### src/rtl/multicycle_main_control.sv
// -----------------------------------------------------------------------------
// multicycle_main_control
//
// Main control FSM for a multi-cycle RISC-V datapath (lw, sw, R-type, beq).
// It sequences fetch / decode / execute / memory / writeback steps, drives
// every datapath strobe and mux select, and counts retired instructions.
//
// Handshake: mem_ready is a single-cycle completion strobe from memory. In
// FETCH, MEM_RD and MEM_WR the FSM holds its state and keeps its request
// asserted until a cycle with mem_ready=1. That cycle completes the access,
// and the FSM advances on the following clock edge. mem_ready is ignored in
// every other state.
//
// Ports:
//   clk, rst       rising-edge clock, synchronous active-high reset
//   opcode[6:0]    instruction[6:0] from the instruction register
//   mem_ready      memory completes the current read/write this cycle
//   alu_op[1:0]    00 add, 01 sub, 10 funct decode
//   alu_src_a[1:0] 00 PC, 01 old PC, 10 rs1
//   alu_src_b[1:0] 00 rs2, 01 constant 4, 10 immediate
//   pc_write, pc_write_cond, pc_source, i_or_d, mem_read, mem_write,
//   ir_write, reg_write, mem_to_reg   datapath strobes / selects
//   illegal        one-cycle pulse in DECODE on an unsupported opcode
//   state[3:0]     current state encoding (debug)
//   instret        retired-instruction count, wraps modulo 2^CNT_W
// -----------------------------------------------------------------------------
module multicycle_main_control #(
    parameter int CNT_W = 32
) (
    input  logic             clk,
    input  logic             rst,
    input  logic [6:0]       opcode,
    input  logic             mem_ready,
    output logic [1:0]       alu_op,
    output logic [1:0]       alu_src_a,
    output logic [1:0]       alu_src_b,
    output logic             pc_write,
    output logic             pc_write_cond,
    output logic             pc_source,
    output logic             i_or_d,
    output logic             mem_read,
    output logic             mem_write,
    output logic             ir_write,
    output logic             reg_write,
    output logic             mem_to_reg,
    output logic             illegal,
    output logic [3:0]       state,
    output logic [CNT_W-1:0] instret
);

    typedef enum logic [3:0] {
        FETCH    = 4'd0,
        DECODE   = 4'd1,
        MEM_ADDR = 4'd2,
        MEM_RD   = 4'd3,
        MEM_WB   = 4'd4,
        MEM_WR   = 4'd5,
        EXEC     = 4'd6,
        ALU_WB   = 4'd7,
        BRANCH   = 4'd8
    } state_t;

    localparam logic [6:0] OP_LOAD   = 7'b0000011;
    localparam logic [6:0] OP_STORE  = 7'b0100011;
    localparam logic [6:0] OP_RTYPE  = 7'b0110011;
    localparam logic [6:0] OP_BRANCH = 7'b1100011;

    state_t state_q;

    // Next-state and retired-instruction counter. Encodings 9-15 fall to the
    // default arm and recover to FETCH without touching instret.
    always_ff @(posedge clk) begin
        if (rst) begin
            state_q <= FETCH;
            instret <= '0;
        end else begin
            case (state_q)
                FETCH: begin
                    if (mem_ready) state_q <= DECODE;
                end
                DECODE: begin
                    case (opcode)
                        OP_LOAD, OP_STORE: state_q <= MEM_ADDR;
                        OP_RTYPE:          state_q <= EXEC;
                        OP_BRANCH:         state_q <= BRANCH;
                        default:           state_q <= FETCH;
                    endcase
                end
                MEM_ADDR: begin
                    state_q <= (opcode == OP_LOAD) ? MEM_RD : MEM_WR;
                end
                MEM_RD: begin
                    if (mem_ready) state_q <= MEM_WB;
                end
                MEM_WB: begin
                    state_q <= FETCH;
                    instret <= instret + CNT_W'(1);
                end
                MEM_WR: begin
                    if (mem_ready) begin
                        state_q <= FETCH;
                        instret <= instret + CNT_W'(1);
                    end
                end
                EXEC: begin
                    state_q <= ALU_WB;
                end
                ALU_WB: begin
                    state_q <= FETCH;
                    instret <= instret + CNT_W'(1);
                end
                BRANCH: begin
                    state_q <= FETCH;
                    instret <= instret + CNT_W'(1);
                end
                default: begin
                    state_q <= FETCH;
                end
            endcase
        end
    end

    assign state = state_q;

    // Output decode. Moore in state, except ir_write/pc_write in FETCH
    // (qualified by mem_ready) and illegal in DECODE (qualified by opcode).
    // rst gates everything so no strobe fires in a reset cycle.
    always_comb begin
        alu_op        = 2'b00;
        alu_src_a     = 2'b00;
        alu_src_b     = 2'b00;
        pc_write      = 1'b0;
        pc_write_cond = 1'b0;
        pc_source     = 1'b0;
        i_or_d        = 1'b0;
        mem_read      = 1'b0;
        mem_write     = 1'b0;
        ir_write      = 1'b0;
        reg_write     = 1'b0;
        mem_to_reg    = 1'b0;
        illegal       = 1'b0;
        if (!rst) begin
            case (state_q)
                FETCH: begin
                    mem_read  = 1'b1;
                    alu_src_b = 2'b01;
                    ir_write  = mem_ready;
                    pc_write  = mem_ready;
                end
                DECODE: begin
                    // Branch target (old PC + imm) lands in ALUOut.
                    alu_src_a = 2'b01;
                    alu_src_b = 2'b10;
                    illegal   = !(opcode == OP_LOAD  || opcode == OP_STORE ||
                                  opcode == OP_RTYPE || opcode == OP_BRANCH);
                end
                MEM_ADDR: begin
                    alu_src_a = 2'b10;
                    alu_src_b = 2'b10;
                end
                MEM_RD: begin
                    mem_read = 1'b1;
                    i_or_d   = 1'b1;
                end
                MEM_WB: begin
                    reg_write  = 1'b1;
                    mem_to_reg = 1'b1;
                end
                MEM_WR: begin
                    mem_write = 1'b1;
                    i_or_d    = 1'b1;
                end
                EXEC: begin
                    alu_src_a = 2'b10;
                    alu_op    = 2'b10;
                end
                ALU_WB: begin
                    reg_write = 1'b1;
                end
                BRANCH: begin
                    alu_src_a     = 2'b10;
                    alu_op        = 2'b01;
                    pc_write_cond = 1'b1;
                    pc_source     = 1'b1;
                end
                default: begin
                end
            endcase
        end
    end

endmodule

### config.mk
export PLATFORM = asap7
export DESIGN_NAME = multicycle_main_control
export DESIGN_NICKNAME = d
export VERILOG_FILES = /design/src/rtl/multicycle_main_control.sv
export SDC_FILE = /design/constraint.sdc
export NUM_CORES = 1
export LEC_CHECK = 0
export BUFFER_PORTS_ARGS = -buffer_cell BUFx2_ASAP7_75t_R
export CAP_MARGIN = 15
export CORE_MARGIN = 2
export CORE_UTILIZATION = 30
export CORNER = TC
export DETAILED_ROUTE_END_ITERATION = 12
export PLACE_DENSITY = 0.5
export SLEW_MARGIN = 10
export SYNTH_ARGS = -nofsm -noshare
export SYNTH_HDL_FRONTEND = slang
export SYNTH_SLANG_ARGS = --single-unit
### constraint.sdc
# times in ps, capacitances in fF
create_clock -name clk -period 340 [get_ports clk]
set_input_delay 17 -clock clk [delete_from_list [all_inputs] [get_ports clk]]
set_output_delay 17 -clock clk [all_outputs]
set_load 1 [all_outputs]
==> summary by stage <==
Job
Max-cap violations in this run came to 0.

STA
The final number of max-transition violations came to 0. Across the routed clock network, the largest skew measured is between 4 and 5 ps. The fmax is roughly 3200 MHz. The setup TNS is 0 ps. The final-report hold violation count is 0. Setup repair after global routing left no endpoint under its margin. Measured against its own limit, the worst slew margin works out to between 70% and 80%.

The final number of setup-violating endpoints is 0. The worst hold slack after final layout is 3.467 ps. The post-layout minimum cycle time is between 300 and 400 ps. After layout, the worst path uses ~90% of the clock period. The actual slew at the worst max-slew pin is between 70 and 80 ps.

Placed design
Input and output buffers added on the ports amount to between 60 and 70. Summed over all nets, the half-perimeter wirelength after detailed placement is ~580 um. The number of placed instances, taps included, is just under 400.

The routability congestion estimate is slightly above 0.5.

Clock tree
The post-CTS clock slew at the launch and capture registers of the worst setup and hold paths is about 34 ps. The source-to-sink clock delay at the later pin of the worst-skew pair is roughly 53 ps. The clock passes through at most 2 buffers. The tree is rooted in a BUFx2_ASAP7_75t_R. TritonCTS built the clock tree. The clock drives 36 sinks. TritonCTS created 5 clock buffers.

After clock tree synthesis, the setup repair step added 0 buffers. The maximum level of the CTS H-tree is 2. The number of gates resized after CTS was 0.

Routing
Before antenna repair, the detailed router went through 3 iterations. The number of nets with antenna violations after routing is 0. Dividing the detail-routed via count by the number of cells gives a little under 6. The post-route DRC violation count is 0. The total detailed-routing wirelength is between 700 and 800 um. The detailed router finished its first iteration with 23 violations. The average wire per standard cell is ~1.8 um. Across all layers, the routed design uses 2388 vias.

Logic synthesis
In this run the biggest area consumer among cell types represents between 30% and 40% of the synthesized area. The most repeated cell in the gate-level netlist after synthesis is INVx1_ASAP7_75t_R. Counting flops with an async set or reset pin after synthesis yields a share of 0%.

The synthesized design spends more area on one cell type than any other, namely DFFHQNx1_ASAP7_75t_R. Sorting the synthesized cells by how often they occur yields INVx1_ASAP7_75t_R, DFFHQNx1_ASAP7_75t_R, AND2x2_ASAP7_75t_R. In the post-synthesis netlist, the biggest area contributors are DFFHQNx1_ASAP7_75t_R, XNOR2x2_ASAP7_75t_R, AND2x2_ASAP7_75t_R.

After synthesis the cells add up to 31.52 sq um. Counting distinct cell types in the post-synthesis netlist gives 29. Counting flops and latches in the post-synthesis netlist gives 36. The number of nets produced by synthesis is roughly 270. The post-synthesis area per instance is 0.1194 sq um. In the synthesized netlist, the number of instances is 264. For this run, the number of Yosys warnings is 1. After synthesis, flip-flops and latches occupy roughly a third of the total area. The commonest register cell after synthesis is DFFHQNx1_ASAP7_75t_R.

GRT
The total overflow left after global routing is 0. The M3 routing resource usage after global routing is roughly 8.3%. The maximum number of pins on one net before global-route repair is 31. The layer carrying the most global-route usage is M2. Global routing used 9.339% of the available M2 tracks. Global routing used ~4.3% of the available tracks. The global-route wire length before repair is 1.160 mm.

The M4 demand-to-capacity share in global routing is roughly 2.1%. The number of global-route vias before repair is between 2k and 2.5k.

Setup path
The critical path runs through a total of 6 cells. The worst setup path is captured at a flip-flop. The worst reg-to-reg path cell count is 6.

The startpoint identified for the worst register-to-register timing path is instret[17]. In this design, the critical path's most frequently occurring cell is OR3x1_ASAP7_75t_R. The top cell family by delay on the critical path is simple AND/OR/NAND/NOR gates. The largest individual stage delay along the critical path comes from the cell DFFHQNx1_ASAP7_75t_R. The most critical setup path has its endpoint at instret[31]. In this run the critical register-to-register path is captured at instret[31]. The internal reg-to-reg setup slack is ~27 ps. At the worst endpoint, the arrival time is around 350 ps.

The critical path launch point type is a flip-flop. The worst setup path category is reg -> reg. Traced cell by cell, the critical path runs through OR3x1 > OR4x1 > OR3x1 > OR5x1 > OAI21x1 > AND3x2. The number of buffers and inverters on the critical path is 0. In this run the worst path has a maximum fanout of 3.

The longest individual stage delay on the worst path is 66 ps. Data on the critical path is required at its endpoint by ~380 ps. The worst setup path startpoint is instret[17].

Pwr
Dividing total power by cell area gives a power density of between 6000 and 7000 nW/um^2. VDD sags by at most 0.001829 V. Overall power consumption after layout is estimated at about 0.00026 W. The leakage dissipation is 39.01 nW.

Floorplan
The initialized floorplan defines 37 standard-cell rows. The die is 14.25 um tall. The total area inside the core boundary comes to between 100 and 150 sq um. The initial core utilization is 31.08%. The die is 14.25 um wide. During I/O placement, the number of pins put on the boundary was 62. The full die area is roughly 200 sq um.

Layout
From synthesis to final layout, the design area changed by 23.31%. The repair_antennas step left the layout with diodes totalling 0. The final layout contains approximately 340 nets.

The final non-filler cell total is between 400 and 500. Cells with a size suffix above 1 make up between 40% and 50% of the layout.

Outcome
The flow ran to the end, and the final reports show no timing, DRC or antenna violations.

Min path
The start point of the worst min-delay path is opcode[6]. The class of the tightest hold or removal check is in -> reg.
## logic make-up after synthesis
logic type / count (synthesis) / synth area share (%)
buffers and inverters: 59 / 9.528
flip-flops: 36 / 33.30
AND/OR/NAND/NOR: 120 / 35.48
AO/OA/AOI/OAI: 24 / 8.788
XOR/XNOR: 25 / 12.90
## report_power, final
group | switching [W] | leakage, nW | total (W) | internal [W]
logic | 0.0000328 | 30.5 | 0.0000646 | 0.0000317
clock network | 0.0000407 | 0.614 | 0.0000664 | 0.0000257
registers | 0.00000178 | 7.89 | 0.000130 | 0.000128
total | 0.0000753 | 39.0 | 0.000261 | 0.000186
## tightest hold or removal path, stage by stage
cell and delay [ps]:
BUFx2_ASAP7_75t_R 18, AND4x1_ASAP7_75t_R 16, AND5x1_ASAP7_75t_R 23
## worst min-delay path by stage
stage / slack (ps) / cells past startpoint / end
6_report: 3 / 3 / state[3]
3_3_place_gp: 44 / 2 / instret[1]
5_1_grt: 1 / 3 / state[3]
2_1_floorplan: 39 / 2 / state[1]
3_5_place_dp: 44 / 2 / state[1]
4_1_cts: 2 / 3 / state[3]
## cells in the final DEF, fill, tap and decap left out, types with 3 or more instances in the layout
cell type             instances
AND2x2_ASAP7_75t_R           29
AND3x1_ASAP7_75t_R           15
AND3x2_ASAP7_75t_R            4
AND4x1_ASAP7_75t_R            4
AO21x1_ASAP7_75t_R            5
AO22x1_ASAP7_75t_R            3
BUFx2_ASAP7_75t_R            68
BUFx3_ASAP7_75t_R            11
DFFHQNx1_ASAP7_75t_R         36
INVx1_ASAP7_75t_R            44
NAND2x1_ASAP7_75t_R           5
NOR2x1_ASAP7_75t_R            6
OA21x2_ASAP7_75t_R            3
OAI21x1_ASAP7_75t_R           8
OR2x2_ASAP7_75t_R             8
OR3x1_ASAP7_75t_R            20
OR4x1_ASAP7_75t_R            19
OR4x2_ASAP7_75t_R             3
OR5x1_ASAP7_75t_R             5
XNOR2x1_ASAP7_75t_R           4
XNOR2x2_ASAP7_75t_R          20
## flip-flops by register name, summed over array words and instances, names as in the netlist
name,cells
instret,32
state,4
## metrics by stage
stage / utilization (%) / worst slack [ps] / area (sq um)
3_5_place_dp: 37.59 / 30.99 / 38.13
6_report: 38.33 / 26.57 / 38.87
2_1_floorplan: - / 35.05 / 31.52
3_3_place_gp: 37.59 / 33.82 / 38.13
4_1_cts: 38.33 / 28.45 / 38.87
5_1_grt: 38.33 / 19.12 / 38.87
## routing by layer
metal	wire length, um	vias up
M1	-	1007
M2	307	1226
M3	329	112
M4	58	43
M5	28	0
M6	0	0
M7	0	-
## area by class of cell
type                    count  area (sq um)
clock buffers               7        0.5978
fillers                   537         62.55
inverters                  46         2.041
multi-input cells         169         18.02
flip-flops and latches     36         10.50
well taps                  74         2.158
repair buffers             74         5.555
## repair_timing
item                       in CTS  in global routing
hold endpoints to repair        4                  0
hold buffers                    2                  0
setup endpoints to repair       0                  0
(Power assumes the default switching activity.)
